## src/rtl/pio_sm_core_if.sv

```systemverilog
// pio_sm_core_if: system-side FIFO bus of a PIO state machine.
// Ports:
//   external_push_en / external_data_in : system writes into the TX FIFO
//   external_pop_en / external_data_out : system reads from the RX FIFO (head, 0 when empty)
//   tx_count, rx_count, tx_full, rx_empty : FIFO status seen by the system
// Modports: master = system side, slave = state machine core.
interface pio_sm_core_if #(
    parameter int FIFO_DEPTH = 4
);
    localparam int CW = $clog2(FIFO_DEPTH) + 1;

    logic          external_push_en;
    logic [31:0]   external_data_in;
    logic          external_pop_en;
    logic [31:0]   external_data_out;
    logic [CW-1:0] tx_count;
    logic [CW-1:0] rx_count;
    logic          tx_full;
    logic          rx_empty;

    modport master (
        output external_push_en, external_data_in, external_pop_en,
        input  external_data_out, tx_count, rx_count, tx_full, rx_empty
    );

    modport slave (
        input  external_push_en, external_data_in, external_pop_en,
        output external_data_out, tx_count, rx_count, tx_full, rx_empty
    );
endinterface

```

## src/rtl/pio_sm_core.sv

```systemverilog
// pio_sm_core: single PIO state machine executing one 16-bit instruction per cycle.
// Ports:
//   clk, rst (sync, active-low)
//   instruction / pc      : instruction fetched at the current program counter
//   bus                   : TX/RX FIFO system interface (pio_sm_core_if.slave)
//   out_shiftdir          : 1 = OUT shifts right (LSB first), 0 = left (MSB first)
//   autopull, pull_thresh : OSR refill on OUT when the threshold is reached (0 means 32)
//   x, y, osr_data        : scratch registers and output shift register
//   out_shift_counter     : bits shifted out of the OSR, saturating at 32
//   osr_empty             : out_shift_counter has reached the pull threshold
module pio_sm_core #(
    parameter int FIFO_DEPTH = 4
) (
    input  logic              clk,
    input  logic              rst,
    input  logic [15:0]       instruction,
    output logic [4:0]        pc,
    pio_sm_core_if.slave      bus,
    input  logic              out_shiftdir,
    input  logic              autopull,
    input  logic [4:0]        pull_thresh,
    output logic [31:0]       x,
    output logic [31:0]       y,
    output logic [31:0]       osr_data,
    output logic [5:0]        out_shift_counter,
    output logic              osr_empty
);
    localparam int AW = $clog2(FIFO_DEPTH);
    localparam int CW = AW + 1;

    localparam logic [2:0] OP_JMP  = 3'b000;
    localparam logic [2:0] OP_OUT  = 3'b011;
    localparam logic [2:0] OP_PP   = 3'b100;
    localparam logic [2:0] OP_MOV  = 3'b101;
    localparam logic [2:0] OP_SET  = 3'b111;

    logic [31:0]   isr;
    logic [31:0]   tx_mem [FIFO_DEPTH];
    logic [31:0]   rx_mem [FIFO_DEPTH];
    logic [AW-1:0] tx_head, tx_tail, rx_head, rx_tail;
    logic [CW-1:0] tx_cnt, rx_cnt;
    logic          tx_empty, tx_full, rx_empty, rx_full;
    logic          tx_push, tx_pop, rx_push, rx_pop;

    logic [2:0]    op, dst;
    logic [5:0]    n, thresh, cnt_n;
    logic [6:0]    cnt_sum;
    logic [31:0]   out_data, mov_src, mov_rev, mov_val;
    logic [31:0]   x_n, y_n, osr_n, isr_n;
    logic [4:0]    pc_n, pc_go;
    logic [7:0]    jmp_conds;
    logic          stall;
    logic          unused_delay;

    assign op           = instruction[15:13];
    assign dst          = instruction[7:5];
    assign unused_delay = ^instruction[12:8];

    assign tx_empty = tx_cnt == '0;
    assign tx_full  = tx_cnt == CW'(FIFO_DEPTH);
    assign rx_empty = rx_cnt == '0;
    assign rx_full  = rx_cnt == CW'(FIFO_DEPTH);
    assign tx_push  = bus.external_push_en && !tx_full;
    assign rx_pop   = bus.external_pop_en && !rx_empty;

    assign bus.tx_count          = tx_cnt;
    assign bus.rx_count          = rx_cnt;
    assign bus.tx_full           = tx_full;
    assign bus.rx_empty          = rx_empty;
    assign bus.external_data_out = rx_empty ? '0 : rx_mem[rx_head];

    assign thresh    = pull_thresh == '0 ? 6'd32 : {1'b0, pull_thresh};
    assign osr_empty = out_shift_counter >= thresh;

    // OUT bit count: a zero field means a full 32-bit shift
    assign n        = instruction[4:0] == '0 ? 6'd32 : {1'b0, instruction[4:0]};
    assign cnt_sum  = {1'b0, out_shift_counter} + {1'b0, n};
    // Shifting a 32-bit value by 32 yields zero, so n==32 needs no special case
    assign out_data = out_shiftdir ? osr_data & ~(32'hFFFF_FFFF << n)
                                   : osr_data >> (6'd32 - n);

    // Indexed by the JMP condition field
    assign jmp_conds = {!osr_empty, 1'b0, x != y, y != '0, y == '0, x != '0, x == '0, 1'b1};

    assign mov_src = instruction[2:0] == 3'd1 ? x :
                     instruction[2:0] == 3'd2 ? y :
                     instruction[2:0] == 3'd5 ? {32{tx_empty}} :
                     instruction[2:0] == 3'd6 ? isr :
                     instruction[2:0] == 3'd7 ? osr_data : '0;
    assign mov_rev = {<<{mov_src}};
    assign mov_val = instruction[4:3] == 2'd1 ? ~mov_src :
                     instruction[4:3] == 2'd2 ? mov_rev : mov_src;

    always_comb begin
        x_n     = x;
        y_n     = y;
        osr_n   = osr_data;
        isr_n   = isr;
        cnt_n   = out_shift_counter;
        pc_go   = pc + 5'd1;
        stall   = 1'b0;
        tx_pop  = 1'b0;
        rx_push = 1'b0;
        case (op)
            OP_JMP: begin
                if (dst == 3'b010) x_n = x - 32'd1;
                if (dst == 3'b100) y_n = y - 32'd1;
                if (jmp_conds[dst]) pc_go = instruction[4:0];
            end
            OP_OUT: begin
                if (autopull && osr_empty) begin
                    // Refill (if possible) and retry the OUT on the next cycle
                    stall = 1'b1;
                    if (!tx_empty) begin
                        tx_pop = 1'b1;
                        osr_n  = tx_mem[tx_head];
                        cnt_n  = '0;
                    end
                end else begin
                    osr_n = out_shiftdir ? osr_data >> n : osr_data << n;
                    cnt_n = cnt_sum > 7'd32 ? 6'd32 : cnt_sum[5:0];
                    if (dst == 3'b001) x_n = out_data;
                    if (dst == 3'b010) y_n = out_data;
                    if (dst == 3'b101) pc_go = out_data[4:0];
                end
            end
            OP_PP: begin
                if (instruction[7]) begin
                    if (!(instruction[6] && !osr_empty)) begin
                        if (!tx_empty) begin
                            tx_pop = 1'b1;
                            osr_n  = tx_mem[tx_head];
                            cnt_n  = '0;
                        end else if (instruction[5]) begin
                            stall = 1'b1;
                        end else begin
                            osr_n = x;
                            cnt_n = '0;
                        end
                    end
                end else begin
                    stall   = rx_full && instruction[5];
                    rx_push = !rx_full;
                    isr_n   = stall ? isr : '0;
                end
            end
            OP_MOV: begin
                if (dst == 3'b001) x_n = mov_val;
                if (dst == 3'b010) y_n = mov_val;
                if (dst == 3'b101) pc_go = mov_val[4:0];
                if (dst == 3'b110) isr_n = mov_val;
                if (dst == 3'b111) begin
                    osr_n = mov_val;
                    cnt_n = '0;
                end
            end
            OP_SET: begin
                if (dst == 3'b001) x_n = {27'd0, instruction[4:0]};
                if (dst == 3'b010) y_n = {27'd0, instruction[4:0]};
            end
            default: ;
        endcase
        pc_n = stall ? pc : pc_go;
    end

    always_ff @(posedge clk) begin
        if (!rst) begin
            pc                <= '0;
            x                 <= '0;
            y                 <= '0;
            osr_data          <= '0;
            isr               <= '0;
            out_shift_counter <= 6'd32;
            tx_head           <= '0;
            tx_tail           <= '0;
            tx_cnt            <= '0;
            rx_head           <= '0;
            rx_tail           <= '0;
            rx_cnt            <= '0;
        end else begin
            pc                <= pc_n;
            x                 <= x_n;
            y                 <= y_n;
            osr_data          <= osr_n;
            isr               <= isr_n;
            out_shift_counter <= cnt_n;
            if (tx_push) tx_tail <= tx_tail + 1'b1;
            if (tx_pop) tx_head <= tx_head + 1'b1;
            tx_cnt <= tx_cnt + CW'(tx_push) - CW'(tx_pop);
            if (rx_push) rx_tail <= rx_tail + 1'b1;
            if (rx_pop) rx_head <= rx_head + 1'b1;
            rx_cnt <= rx_cnt + CW'(rx_push) - CW'(rx_pop);
        end
    end

    always_ff @(posedge clk) begin
        if (rst && tx_push) tx_mem[tx_tail] <= bus.external_data_in;
        if (rst && rx_push) rx_mem[rx_tail] <= isr;
    end
endmodule

```

## src/flat_wrapper.sv

```systemverilog
// flat-port wrapper written by rule: the top's interface ports become plain ports
module pio_sm_core_flat 
#(
    parameter int FIFO_DEPTH = 4
)
  (clk, rst, instruction, pc, out_shiftdir, autopull, pull_thresh, x, y, osr_data, out_shift_counter, osr_empty, bus_external_push_en, bus_external_data_in, bus_external_pop_en, bus_external_data_out, bus_tx_count, bus_rx_count, bus_tx_full, bus_rx_empty);
  pio_sm_core_if #(.FIFO_DEPTH(FIFO_DEPTH)) bus_i ();
  input  logic clk;
  input  logic rst;
  input  logic [15:0] instruction;
  output logic [4:0] pc;
  input  logic out_shiftdir;
  input  logic autopull;
  input  logic [4:0] pull_thresh;
  output logic [31:0] x;
  output logic [31:0] y;
  output logic [31:0] osr_data;
  output logic [5:0] out_shift_counter;
  output logic osr_empty;
  input wire logic [$bits(bus_i.external_push_en)-1:0] bus_external_push_en;
  input wire logic [$bits(bus_i.external_data_in)-1:0] bus_external_data_in;
  input wire logic [$bits(bus_i.external_pop_en)-1:0] bus_external_pop_en;
  output wire logic [$bits(bus_i.external_data_out)-1:0] bus_external_data_out;
  output wire logic [$bits(bus_i.tx_count)-1:0] bus_tx_count;
  output wire logic [$bits(bus_i.rx_count)-1:0] bus_rx_count;
  output wire logic [$bits(bus_i.tx_full)-1:0] bus_tx_full;
  output wire logic [$bits(bus_i.rx_empty)-1:0] bus_rx_empty;
  assign bus_i.external_push_en = bus_external_push_en;
  assign bus_i.external_data_in = bus_external_data_in;
  assign bus_i.external_pop_en = bus_external_pop_en;
  assign bus_external_data_out = bus_i.external_data_out;
  assign bus_tx_count = bus_i.tx_count;
  assign bus_rx_count = bus_i.rx_count;
  assign bus_tx_full = bus_i.tx_full;
  assign bus_rx_empty = bus_i.rx_empty;
  pio_sm_core #(.FIFO_DEPTH(FIFO_DEPTH)) u_core (.clk(clk), .rst(rst), .instruction(instruction), .pc(pc), .bus(bus_i), .out_shiftdir(out_shiftdir), .autopull(autopull), .pull_thresh(pull_thresh), .x(x), .y(y), .osr_data(osr_data), .out_shift_counter(out_shift_counter), .osr_empty(osr_empty));
endmodule
```

## config.mk

```make
export PLATFORM = ihp-sg13g2
export DESIGN_NAME = pio_sm_core_flat
export DESIGN_NICKNAME = d
export VERILOG_FILES = /design/src/rtl/pio_sm_core_if.sv /design/src/rtl/pio_sm_core.sv /design/src/flat_wrapper.sv
export SDC_FILE = /design/constraint.sdc
export NUM_CORES = 1
export LEC_CHECK = 0
export ABC_AREA = 1
export BUFFER_PORTS_ARGS = -buffer_cell sg13g2_buf_2
export CAP_MARGIN = 15
export CORE_MARGIN = 18
export CORE_UTILIZATION = 45
export CTS_CLUSTER_SIZE = 6
export DETAILED_ROUTE_END_ITERATION = 8
export PLACE_DENSITY = 0.68
export SYNTH_ARGS = -nofsm -noshare
export SYNTH_HDL_FRONTEND = slang
export SYNTH_SLANG_ARGS = --single-unit
```

## constraint.sdc

```tcl
create_clock -name clk -period 3.14 [get_ports clk]
set_input_delay 0.628 -clock clk [delete_from_list [all_inputs] [get_ports clk]]
set_output_delay 0.628 -clock clk [all_outputs]
set_load 0.01 [all_outputs]
```

; ---- Word-level counts from Yosys, hierarchy flattened
; Memories as Yosys holds them, arrays and structs flattened. A register that Yosys moved wholly into a read port is not among the register bits.
; Index checks and enable logic that the tools add are counted.
; Widths: inputs -> output; s select.
[word_totals]
register_bits = 153
ramBits = 256
out_inout_bits = 148
mem_count = 2
[classes]
n_addsub = 13
magnitude_cmp = 3
eq_ne = 37
shifts = 4
n_mux = 73
bitwise_logic = 3
n_reduce_logical = 27
[memory_table]
columns = name, depth, width, read_ports, rd_ports_with_merged_regs, wr, line
row1 = u_core.rx_mem, 4, 32, 1, 1, 1, pio_sm_core.sv:39  ; logic [31:0] rx_mem [FIFO_DEPTH];
row2 = u_core.tx_mem, 4, 32, 1, 1, 1, pio_sm_core.sv:38  ; logic [31:0] tx_mem [FIFO_DEPTH];
[op_table]
columns = cell, count
row1 = $mux 32, 30
row2 = $pmux 32 s4, 2
row3 = $pmux 32 s3, 1
row4 = $logic_not 32->1, 2
row5 = $not 32->32, 2
row6 = $pmux 32 s2, 1
row7 = $reduce_bool 32->1, 2
row8 = $shr 32x6->32, 2
row9 = $sub 32x1->32 const B, 2
row10 = $mux 6, 10
row11 = $eq 3x3->1 const B, 12
row12 = $and 32x32->32, 1
row13 = $ne 32x32->1, 1
row14 = $shl 32x6->32, 1
row15 = $shl 32x6->32 const A, 1
row16 = $mux 5, 4
row17 = $ne 2x1->1 const B, 10
row18 = $pmux 6 s3, 1
row19 = $reduce_and 6->1, 3
row20 = $mux 1, 16
row21 = $pmux 5 s3, 1
row22 = $logic_not 5->1, 2
row23 = $ne 2x2->1 const B, 5
row24 = $eq 3x2->1 const B, 3
row25 = 23 further kinds, 45

; ---- Logic depth before layout (Yosys ltp)
; Gate-level depths: netlist of the first run.
[depth]
ltp_word = 10
ltp_mapped = 24
depth_no_buf = 23

; ---- Least setup slack after synthesis of the first run
; No wires, ideal clock.
[synth_path]
path_type = in2reg
from = in instruction[0]
to = reg u_core.pc[4]
setup_time_ns = 0.126
arrival_time_ns = 2.372
setup_slack_ns = 0.643
cell_stages = 15
n_path_buf = 6
cell_sequence = buf_1 > buf_1 > buf_1 > buf_1 > nor2_1 > buf_1 > buf_1 > a221oi_1 > nand2_1 > o21ai_1 > o21ai_1 > nand2_1 > nor2_1 > nor4_1 > a21oi_2
[synth_between]
elab_chain_cells = 10
word_cells_on_any_way = 25
[synth_lines]
columns = item, line
row1 = from (decl), flat_wrapper.sv:10  ; input logic [15:0] instruction;
row2 = "parallel branches: the longest is 9 deep, another holds $sub 6x6->6", -
row3 = $pmux 5 s3 (*), pio_sm_core.sv:104  ; case (op)
row4 = to (signal assigned), pio_sm_core.sv:181  ; pc <= pc_n;
row5 = to (decl), pio_sm_core.sv:17  ; output logic [4:0] pc,
; Mark *: on every way between the ends.
; A chain may end at the register's enable or synchronous reset.

; ---- Final worst setup path of the first run
[layout_path]
from = reg u_core.y[0]
to = reg u_core.pc[4]
[layout_between]
elab_chain_cells = 5
word_cells_on_any_way = 7
[layout_lines]
columns = item, line
row1 = from (decl), pio_sm_core.sv:23  ; output logic [31:0] y,
row2 = from (signal assigned), pio_sm_core.sv:183  ; y <= y_n;
row3 = "$ne 32x32->1, or another cell as far along", pio_sm_core.sv:83  ; assign jmp_conds = {!osr_empty, 1'b0, x != y, y != '0, y == '0, x != '0, x == '0, 1'b1};
row4 = $bmux 1 s3 (*), pio_sm_core.sv:108  ; if (jmp_conds[dst]) pc_go = instruction[4:0];
row5 = $mux 1 (implied by the code) (*), pio_sm_core.sv:108
row6 = $mux 5 (*), pio_sm_core.sv:108
row7 = $pmux 5 s3 (*), pio_sm_core.sv:104
; Mark *: on every way between the ends. The rest lies on a longest branch, timed or not. The select of a mux whose other input is x is not followed.

==> results of run 1 <==
[final cells by class]
class,count,share of cell area
sequential,413,0.330
multi-input combinational,2900,0.419
clock buffer,97,0.0717
tie,413,0.0488
timing repair buffer,719,0.0935
inverter,417,0.0370
clock inverter,1,0.0000887
[how the worst min path moves through the flow]
stage | from | end | cells past startpoint
after global routing | u_core.tx_mem[1][7]$_DFFE_PP_ | u_core.tx_mem[1][7]$_DFFE_PP_ | 2
after global placement | u_core.rx_mem[0][21]$_DFFE_PP_ | u_core.rx_mem[0][21]$_DFFE_PP_ | 2
final | u_core.rx_mem[0][13]$_DFFE_PP_ | u_core.rx_mem[0][13]$_DFFE_PP_ | 2
after detailed placement | u_core.rx_mem[1][7]$_DFFE_PP_ | u_core.rx_mem[1][7]$_DFFE_PP_ | 2
after CTS | u_core.rx_mem[1][7]$_DFFE_PP_ | u_core.rx_mem[1][7]$_DFFE_PP_ | 2
after floorplan | u_core.rx_mem[0][0]$_DFFE_PP_ | u_core.rx_mem[0][0]$_DFFE_PP_ | 2
[power by group through the flow]
stage	clock network [mW]	registers, mW	logic, mW
6_report	6.41	8.77	2.93
5_1_grt	6.64	8.83	3.22
4_1_cts	6.41	8.77	2.85
3_5_place_dp	0	8.81	2.83
3_3_place_gp	0	8.80	2.78
2_1_floorplan	0	8.60	1.92
[worst min-delay path, stage by stage (launching register included)]
cell,delay [ns]
dfrbpq_1,0.17
nand2_1,0.04
o21ai_1,0.04
[state kept, by name, summed over array words and instances, names as in the netlist, named ones only]
signal and cells:
u_core.tx_mem 128, u_core.bus.rx_count 3, u_core.rx_head 2, u_core.isr 32
u_core.tx_head 2, u_core.tx_tail 2, u_core.rx_mem 128, u_core.y 32
u_core.out_shift_counter 6, u_core.pc 5, u_core.bus.tx_count 3, u_core.rx_tail 2
u_core.x 32, u_core.osr_data 32
[per-stage QoR]
stage | hold WS (ns) | util
2_1_floorplan | 0.266 | -
3_3_place_gp | 0.275 | 0.502
3_5_place_dp | 0.279 | 0.502
4_1_cts | 0.286 | 0.541
5_1_grt | 0.293 | 0.541
6_report | 0.284 | 0.541
[cell families after synthesis]
group                     count (synthesis)
other                                     1
buffers and inverters                   815
xor gates and xnor gates                 39
and+or+nand+nor                        1465
muxes                                    20
AOI/OAI and AO/OA                      1376
DFF                                     413
[layer usage]
metal   global-route usage  up-vias  routed length [um]
Metal5             0.00290        -                1810
Metal4              0.0152      156               17100
Metal3               0.240     1981               72500
Metal2               0.329    14664               67400
Metal1                   -    15298                   -
[timing repair]
action | in CTS | in global routing
hold buffers | 0 | 0
endpoints found under the setup margin | 0 | 4
setup buffers | 0 | 2
gates resized for setup | 0 | 0
[cell usage after synthesis, types with 2 or more instances]
master and instances:
xnor2_1 12, dfrbpq_1 413, o21ai_1 749, nand4_1 20
nand2b_1 122, nor3_2 8, nand3b_1 3, nor2b_1 21
inv_1 415, buf_1 373, buf_8 5, a21oi_2 6
nand2_2 3, buf_2 11, nor3_1 55, buf_4 9
nor4_1 10, a22oi_1 82, and2_1 22, a221oi_1 87
nor2_1 311, a21o_1 25, xor2_1 27, a21oi_1 427
inv_2 2, and3_1 3, nand2_1 724, nand3_1 153
nor2_2 6, mux2_1 20
==> results by group, run 1 <==
Run status
  – Status: finished with violations
  – Failing checks: max-fanout violations

Timing
  – Final setup vio count: 0
  – Final min period: 2.87 ns
  – Final Cycle Share: 0.914
  – Endpoints failing hold: 0
  – Worst setup margin: about 0.27 ns
  – Setup total negative slack: 0 ns
  – Least-Margin Pin Slew: 0.562 ns
  – Max Fclk: 348 MHz
  – RSZ-0062 raised after global routing: false
  – Max-slew headroom: 0.776
  – Max-fanout violation count: 1
  – Slew Viols, Final: 0
  – Clock Skews: 0.0354 ns

Yosys
  – Mux cell area share after synthesis: 0.00707
  – Compound-Gate Fraction of Synth Area: 0.258
  – Top cells by area, synth: dfrbpq_1 39%, o21ai_1 13%, nand2_1 10%
  – Synth unique cells: 35
  – Synth Register Bits: 413
  – Largest family of logic cells by synthesized area: compound AO/OA/AOI/OAI gates
  – Synthesized area per cell: 12.4 um^2
  – Total number of yosys warnings: 1
  – Top cell type's share of synthesized area: 0.394
  – Post-Syn Instances: 4129
  – Post-synthesis xor/xnor area fraction: 0.0110
  – Area leader, netlist: dfrbpq_1
  – Top FF cell, synth: dfrbpq_1
  – Simple-gate share of the synthesized area: 0.226
  – Mapped Area: roughly 50000 um^2
  – Post-synthesis sequential area ratio: 0.394

Worst setup path
  – Reg-to-reg setup timing slack: 0.27 ns
  – Worst EP required: 3.36 ns
  – Slowest cell on crit path: dfrbpq_1
  – Max FO, Critical Path: 6
  – CP Depth: 18
  – Reg-to-Reg End: u_core.pc[4]$_SDFFE_PN0N_
  – Reg2reg start: u_core.y[0]$_SDFFE_PN0P_
  – Crit path capture: u_core.pc[4]$_SDFFE_PN0N_
  – CP endpoint kind: flop
  – Worst setup path startpoint: u_core.y[0]$_SDFFE_PN0P_
  – CP arrival: 3.09 ns
  – Crit-path leading delay family: simple AND/OR/NAND/NOR gates
  – Slowest cell delay on critical path: 0.25 ns
  – CP Buf/Inv Count: 2
  – R2R depth: 18
  – Crit Path Class: reg2reg
  – CP startpoint kind: flop
  – Crit-path cells: nor2_2, nand4_1, buf_2, nor3_2, nand4_1, nor3_2, nand4_1, nor3_2, nand4_1, nor3_2, inv_2, nor2_2, nand2_2, a21oi_2, nand2_2, nand2_1, nand3_1, a21oi_2

Floorplanning
  – Num ports: 207
  – Tapcell count: 0
  – Std cell rows: 89
  – DIE AREA: 140000 um^2
  – Core box area: 113000 um^2
  – DIE WIDTH: about 370 um
  – Die height: 374 um
  – Initial Utilization: 0.453

Routing
  – Routed length per instance: 32.0 um
  – Vias per inst: 6.47
  – Via count: 32099
  – DR iter-0 viols: 3095
  – 1st-pass router iterations: 5
  – DRC viols: 0
  – WL final: approximately 160000 um
  – Final ANT Viol Nets: 0

Global routing
  – Global-route wire length before repair: 227000 um
  – GR Overflow Total: 0
  – Global Route Usage Sum: 0.145
  – Pin count of the biggest net entering global routing: 17
  – Number of global-route vias before repair: between 20000 and 30000
  – Antenna violations before repair: 1

Pwr
  – Sw Share: 0.241
  – Maximum vdd drop: 0.00745 V
  – Sequential Power Share: 0.484
  – PwrDens: slightly below 300 nW/um^2
  – P_int: 13.7 mW
  – Net Sw Power: roughly 4.4 mW
  – Clock network fraction of design power: 0.354
  – Total power: 18.1 mW
  – Comb pwr share: 0.162
  – Leakage: 3520 nW

Clock tree
  – Clk root buf: buf_16
  – CTS clk-pin slew, worst paths: 0.03 ns
  – CTS sink count: between 400 and 500
  – CTS tree: built
  – CTS Buf Count: 86
  – Clock tree buffer depth: 3
  – H-tree depth: 4
  – Worst-Skew Late Latency: 0.36 ns

Finish
  – Fill cells: 6706
  – Non-Filler Instances: 4960
  – Register area: approximately 20000 um^2
  – Fraction of layout cells with a size suffix above 1: 0.0720
  – Ant diodes: 0
  – Commonest non-fill, non-tap cell in the layout: o21ai_1
  – Area taken by multi-input logic gates: 25700 um^2
  – Most frequent cells in the layout: 749 x o21ai_1, 724 x nand2_1, 486 x buf_1, 427 x a21oi_1, 416 x inv_1
  – Final instance area: around 61000 um^2
  – Post-layout nets: 5009
  – Area grow syn2layout: 19.6%

Job
  – Max cap viols: 0

Placed design
  – Place WS: 0.297 ns
  – I/O Buffers: between 200 and 250
  – Final GP Congestion: ~0.65
  – HPWL Detailed: 130000 um
  – Cell area after placement: 57000 um^2
  – Inst Count DP: about 4900

Worst hold path
  – Hold/Removal Path Class: reg2reg
No activity file was read; power rests on OpenSTA's default activity.
==> run 2, diff against run 1 <==
--- a/config.mk
+++ b/config.mk
@@ -9,10 +9,10 @@
 export BUFFER_PORTS_ARGS = -buffer_cell sg13g2_buf_2
 export CAP_MARGIN = 15
 export CORE_MARGIN = 18
-export CORE_UTILIZATION = 45
+export CORE_UTILIZATION = 62
 export CTS_CLUSTER_SIZE = 6
 export DETAILED_ROUTE_END_ITERATION = 8
-export PLACE_DENSITY = 0.68
+export PLACE_DENSITY = 0.88
 export SYNTH_ARGS = -nofsm -noshare
 export SYNTH_HDL_FRONTEND = slang
 export SYNTH_SLANG_ARGS = --single-unit
==> run 2 against run 1 <==
  * The flow still finishes with violations (max-fanout violations)
  * Utilization rose by 21 points
  * Sequential share of layout area rose by 0.17 points
  * Critical path depth fell by 1
  * Non-clock buffer count fell by 41
  * Design area fell by 0.50%
  * Clock power barely moved
  * Via count rose by 5.6%
  * Clock-buffer cell count did not move
  * Critical path type unchanged
  * Largest cell class unchanged
  * Largest power group unchanged
==> results by group, run 2 (synthesized netlist as in run 1, its figures left out) <==
Timing
  – Endpoints failing hold: 0
  – Slew Viols, Final: 0
  – Max-slew headroom: 0.765
  – Max-fanout violation count: 1
  – Final min period: between 3 and 4 ns
  – RSZ-0062 raised after global routing: false
  – Final Cycle Share: 0.959
  – Hold Slack: 0.285 ns
  – Max Fclk: around 330 MHz
  – Clock Skews: 0.0119 ns
  – Setup total negative slack: 0 ns
  – Least-Margin Pin Slew: 0.590 ns
  – Final setup vio count: 0

Finish
  – Fraction of layout cells with a size suffix above 1: 0.0738
  – Final design utilization: 0.751
  – Fill cells: 3596
  – Top Registers: u_core.rx_mem x128, u_core.tx_mem x128
  – Area grow syn2layout: 19.0%
  – Commonest non-fill, non-tap cell in the layout: o21ai_1
  – Ant diodes: 0
  – Post-layout nets: 4968
  – Non-Filler Instances: 4919
  – Most frequent cells in the layout: 749 x o21ai_1, 724 x nand2_1, 439 x buf_1, 427 x a21oi_1, 416 x inv_1

Floorplanning
  – Num ports: 207
  – Die height: 324 um
  – Core box area: 81400 um^2
  – DIE WIDTH: 324 um
  – DIE AREA: 105000 um^2
  – Initial Utilization: 0.630
  – Std cell rows: 75
  – Tapcell count: 0

Clock tree
  – Post-CTS Setup Inserts: 0
  – Worst-Skew Late Latency: approximately 0.33 ns
  – CTS clk-pin slew, worst paths: 0.02 ns
  – CTS tree: built
  – Hold Buf Count CTS: 0
  – Clk root buf: buf_16
  – H-tree depth: 4
  – CTS Buf Count: 86
  – Clock tree buffer depth: 3
  – CTS sink count: 413
  – CTS-repair resized insts: 0

Pwr
  – PwrDens: 299 nW/um^2
  – Sw Share: 0.247
  – Net Sw Power: 4.50 mW
  – Sequential Power Share: 0.482
  – Total power: 18.2 mW
  – Maximum vdd drop: 0.0160 V
  – Clock network fraction of design power: 0.352
  – Comb pwr share: 0.166
  – P_int: 13.7 mW
  – Leakage: 1670 nW

Global routing
  – Number of global-route vias before repair: approximately 31000
  – Global Route Usage Sum: 0.191
  – GR Overflow Total: 0
  – Pin count of the biggest net entering global routing: 17
  – Global-route wire length before repair: 229000 um
  – Antenna violations before repair: 0

Worst setup path
  – Worst EP required: 3.33 ns
  – Max FO, Critical Path: 4
  – CP arrival: 3.21 ns
  – CP startpoint kind: flop
  – CP endpoint kind: flop
  – Crit Path Class: reg2reg

Routing
  – DRC viols: 0
  – WL final: 158000 um
  – Final ANT Viol Nets: 0
  – 1st-pass router iterations: 5
  – Routed length per instance: about 32 um
  – DR iter-0 viols: around 4200
  – Via count: about 34000
  – Vias per inst: 6.89

Placed design
  – I/O Buffers: 201
  – Inst Count DP: 4811
  – Final GP Congestion: just under 0.7
  – HPWL Detailed: 120000 um

Run status
  – Status: finished with violations
  – Failing checks: max-fanout violations

Job
  – Max cap viols: 0

Worst hold path
  – Hold/Removal Path Class: reg2reg
-- run 2: per-stage QoR --
stage          cell area [um^2]  setup slack (ns)
2_1_floorplan             54300             0.643
3_3_place_gp              56600             0.288
3_5_place_dp              56600             0.207
4_1_cts                   61000            0.0190
5_1_grt                   61100           0.00206
6_report                  61100             0.128
-- run 2: worst paths after layout --
path | endpoint | start | cells after the start | slack [ns]
max reg2reg | u_core.x[28]$_SDFFE_PN0P_ | u_core.x[3]$_SDFFE_PN0P_ | 17 | 0.13
max | u_core.x[28]$_SDFFE_PN0P_ | u_core.x[3]$_SDFFE_PN0P_ | 17 | 0.13
min | u_core.tx_mem[2][17]$_DFFE_PP_ | u_core.tx_mem[2][17]$_DFFE_PP_ | 2 | 0.28
min reg2reg | u_core.tx_mem[2][17]$_DFFE_PP_ | u_core.tx_mem[2][17]$_DFFE_PP_ | 2 | 0.28
-- run 2: metal layers --
layer / part of all wire / global-route usage / vias to the layer above / routed length (um)
Metal4: 0.16 / 0.0430 / 296 / 25400
Metal2: 0.40 / 0.442 / 15258 / 63400
Metal3: 0.41 / 0.289 / 3104 / 65200
Metal1: - / - / 15223 / -
Metal5: 0.024 / 0.00845 / - / 3720
-- run 2: final cells by class --
class | count | area, um^2 | area share
Clock buffer | 97 | 4400 | 0.0720
Clock inverter | 1 | 5.44 | 0.0000891
Inverter | 417 | 2270 | 0.0372
Multi-Input combinational cell | 2900 | 25700 | 0.421
Sequential cell | 413 | 20200 | 0.331
Tie cell | 413 | 3000 | 0.0491
Timing Repair Buffer | 678 | 5430 | 0.0889
-- run 2: power groups by stage --
stage	Clock (mW)	Combinational (mW)	Sequential [mW]
2_1_floorplan	0	1.92	8.60
3_3_place_gp	0	2.70	8.78
3_5_place_dp	0	2.79	8.80
4_1_cts	6.37	2.88	8.78
5_1_grt	6.59	3.27	8.85
6_report	6.41	3.03	8.80
-- run 2: critical path, cell delays in order, from the launching register on --
cell	delay, ns
dfrbpq_1	0.17
inv_1	0.13
nand4_1	0.20
nor3_2	0.16
nand4_1	0.24
nor3_2	0.22
nand4_1	0.15
buf_2	0.12
nor3_2	0.15
buf_1	0.14
nand2_1	0.16
nor2b_2	0.12
nand2_1	0.10
nor2_1	0.17
nand2_1	0.15
nor4_1	0.26
o21ai_1	0.12
a221oi_1	0.12
==> run 3, diff against run 2 <==
--- a/config.mk
+++ b/config.mk
@@ -13,6 +13,7 @@
 export CTS_CLUSTER_SIZE = 6
 export DETAILED_ROUTE_END_ITERATION = 8
 export PLACE_DENSITY = 0.88
+export SETUP_SLACK_MARGIN = 0.15
 export SYNTH_ARGS = -nofsm -noshare
 export SYNTH_HDL_FRONTEND = slang
 export SYNTH_SLANG_ARGS = --single-unit
==> run 3 against run 2 <==
  * The flow still finishes with violations (max-fanout violations)
  * Non-clock buffer count increased by 9
  * Die area unchanged
  * Clock power about the same
  * First-iteration DRC count decreased by 0.88%
  * Cell count increased by 0.18%
  * Sequential share of layout area about the same
  * Critical path type unchanged
  * Highest routed layer unchanged
==> results by group, run 3 (synthesized netlist as in run 1, its figures left out) <==
Run status
  – Status: finished with violations
  – Failing checks: max-fanout violations

Worst setup path
  – Slowest cell delay on critical path: 0.19 ns
  – CP Buf/Inv Count: 4
  – R2R depth: 18
  – Max FO, Critical Path: 4
  – CP endpoint kind: flop
  – CP arrival: 3.14 ns
  – Crit-path leading delay family: simple AND/OR/NAND/NOR gates
  – Crit-path cells: inv_1, nand4_1, nor3_2, nand4_1, buf_2, nor3_2, nand4_1, buf_2, nor3_2, buf_1, nand2_1, nor2b_2, nand2_1, nor2_1, nand2_1, nor4_2, o21ai_1, a221oi_1
  – Slowest cell on crit path: nand4_1
  – CP startpoint kind: flop
  – Worst EP required: roughly 3.3 ns
  – CP Depth: 18
  – Crit Path Class: reg2reg

Floorplanning
  – DIE WIDTH: 324 um
  – Num ports: 207
  – Initial Utilization: 0.630
  – Std cell rows: 75
  – Die height: 324 um
  – Core box area: roughly 80000 um^2
  – DIE AREA: 105000 um^2
  – Tapcell count: 0

Timing
  – Setup total negative slack: 0 ns
  – Max Fclk: 339 MHz
  – Max-fanout violation count: 1
  – Clock Skews: approximately 0.011 ns
  – Final setup vio count: 0
  – Slew Viols, Final: 0
  – Final min period: between 2 and 3 ns
  – Least-Margin Pin Slew: around 0.54 ns
  – Final Cycle Share: 0.939
  – Endpoints failing hold: 0
  – RSZ-0062 raised after global routing: false
  – Max-slew headroom: 0.785

Clock tree
  – CTS clk-pin slew, worst paths: approximately 0.020 ns
  – CTS tree: built
  – Hold Buf Count CTS: 0
  – Clock tree buffer depth: 3
  – CTS Buf Count: 86
  – H-tree depth: 4
  – Clk root buf: buf_16
  – CTS sink count: 413
  – Worst-Skew Late Latency: 0.33 ns

Routing
  – Routed length per instance: around 32 um
  – Vias per inst: 6.93
  – Via count: around 34000
  – Final ANT Viol Nets: 0
  – 1st-pass router iterations: 5
  – DRC viols: 0
  – DR iter-0 viols: 4167
  – WL final: 160000 um

Worst hold path
  – Hold path cells: 2
  – Hold/Removal Path Class: reg2reg

Pwr
  – Leakage: 1670 nW
  – Total power: between 15 and 20 mW
  – Maximum vdd drop: 0.0160 V
  – PwrDens: 299 nW/um^2

Global routing
  – GRT Metal3 Usage: 0.290
  – GR Overflow Total: 0
  – GRT Metal2 Usage: 0.442
  – Global Route Usage Sum: 0.191
  – Number of global-route vias before repair: 30719
  – Antenna violations before repair: 0
  – Metal4 Use GR: 0.0433
  – Global-route wire length before repair: around 230000 um
  – Pin count of the biggest net entering global routing: 17
  – Most Used Layer, Global Route: Metal2

Finish
  – Ant diodes: 0
  – Commonest non-fill, non-tap cell in the layout: o21ai_1
  – Area grow syn2layout: 19.2%
  – Post-layout nets: 4977
  – Fraction of layout cells with a size suffix above 1: 0.0743
  – Most frequent cells in the layout: 749 x o21ai_1, 724 x nand2_1, 446 x buf_1, 427 x a21oi_1, 416 x inv_1
  – Final instance area: 61200 um^2
  – Top Registers: u_core.rx_mem x128, u_core.tx_mem x128

Job
  – Max cap viols: 0

Placed design
  – I/O Buffers: 201
  – Final GP Congestion: 0.692
  – Cell area after placement: approximately 57000 um^2
  – HPWL Detailed: 120000 um
## run 3: changes by cell type in the layout (fill, tap and decap cells not counted), sizes merged
cell	before	now
buf	775	784
## run 3: final cells by class
class / count / area [um^2]
Multi-Input combinational cell: 2900 / 25700
Fill cell: 3587 / 20200
Clock buffer: 97 / 4400
Tie cell: 413 / 3000
Timing Repair Buffer: 687 / 5500
Inverter: 417 / 2270
Clock inverter: 1 / 5.44
Sequential cell: 413 / 20200
## run 3: power breakdown
part | total (mW) | internal, mW | switching, mW
registers | 8.80 | 8.31 | 0.485
logic | 3.06 | 0.963 | 2.09
clock network | 6.41 | 4.47 | 1.94
total | 18.3 | 13.8 | 4.51
## run 3: repair_timing
action,4_1_cts,5_1_grt
gates cloned,0,0
pin swaps,3,8
setup buffers,5,14
endpoints found under the setup margin,7,9
gates resized for setup,0,1
## run 3: tightest hold or removal path, delay by kind of cell, from the launching register on
| kind | cells | cell delay, ns |
|---|---|---|
| DFF | 1 | 0.17 |
| AOI/OAI and AO/OA | 1 | 0.04 |
| and+or+nand+nor | 1 | 0.04 |
## run 3: worst paths after layout
kind | slack, ns | startpoint | to
worst max register to register | 0.19 | u_core.x[3]$_SDFFE_PN0P_ | u_core.x[28]$_SDFFE_PN0P_
worst min register to register | 0.28 | u_core.tx_mem[2][17]$_DFFE_PP_ | u_core.tx_mem[2][17]$_DFFE_PP_
worst max-delay path | 0.19 | u_core.x[3]$_SDFFE_PN0P_ | u_core.x[28]$_SDFFE_PN0P_
worst min-delay path | 0.28 | u_core.tx_mem[2][17]$_DFFE_PP_ | u_core.tx_mem[2][17]$_DFFE_PP_
## run 3: per-layer routing
layer,wire length (um),part of all wire,up-vias
Metal1,-,-,15231
Metal2,63500,0.40,15382
Metal3,66000,0.41,3231
Metal4,26600,0.17,320
Metal5,3640,0.023,-
## run 3: metrics by stage
step                setup WS (ns)  hold WS (ns)   util  std cells
floorplan                   0.643         0.266      -       4541
detailed placement          0.207         0.279  0.695       4811
global placement            0.288         0.274  0.695       4811
CTS                         0.151         0.286  0.750       4914
finish                      0.191         0.285  0.752       4928
global route               0.0719         0.302  0.752       4928
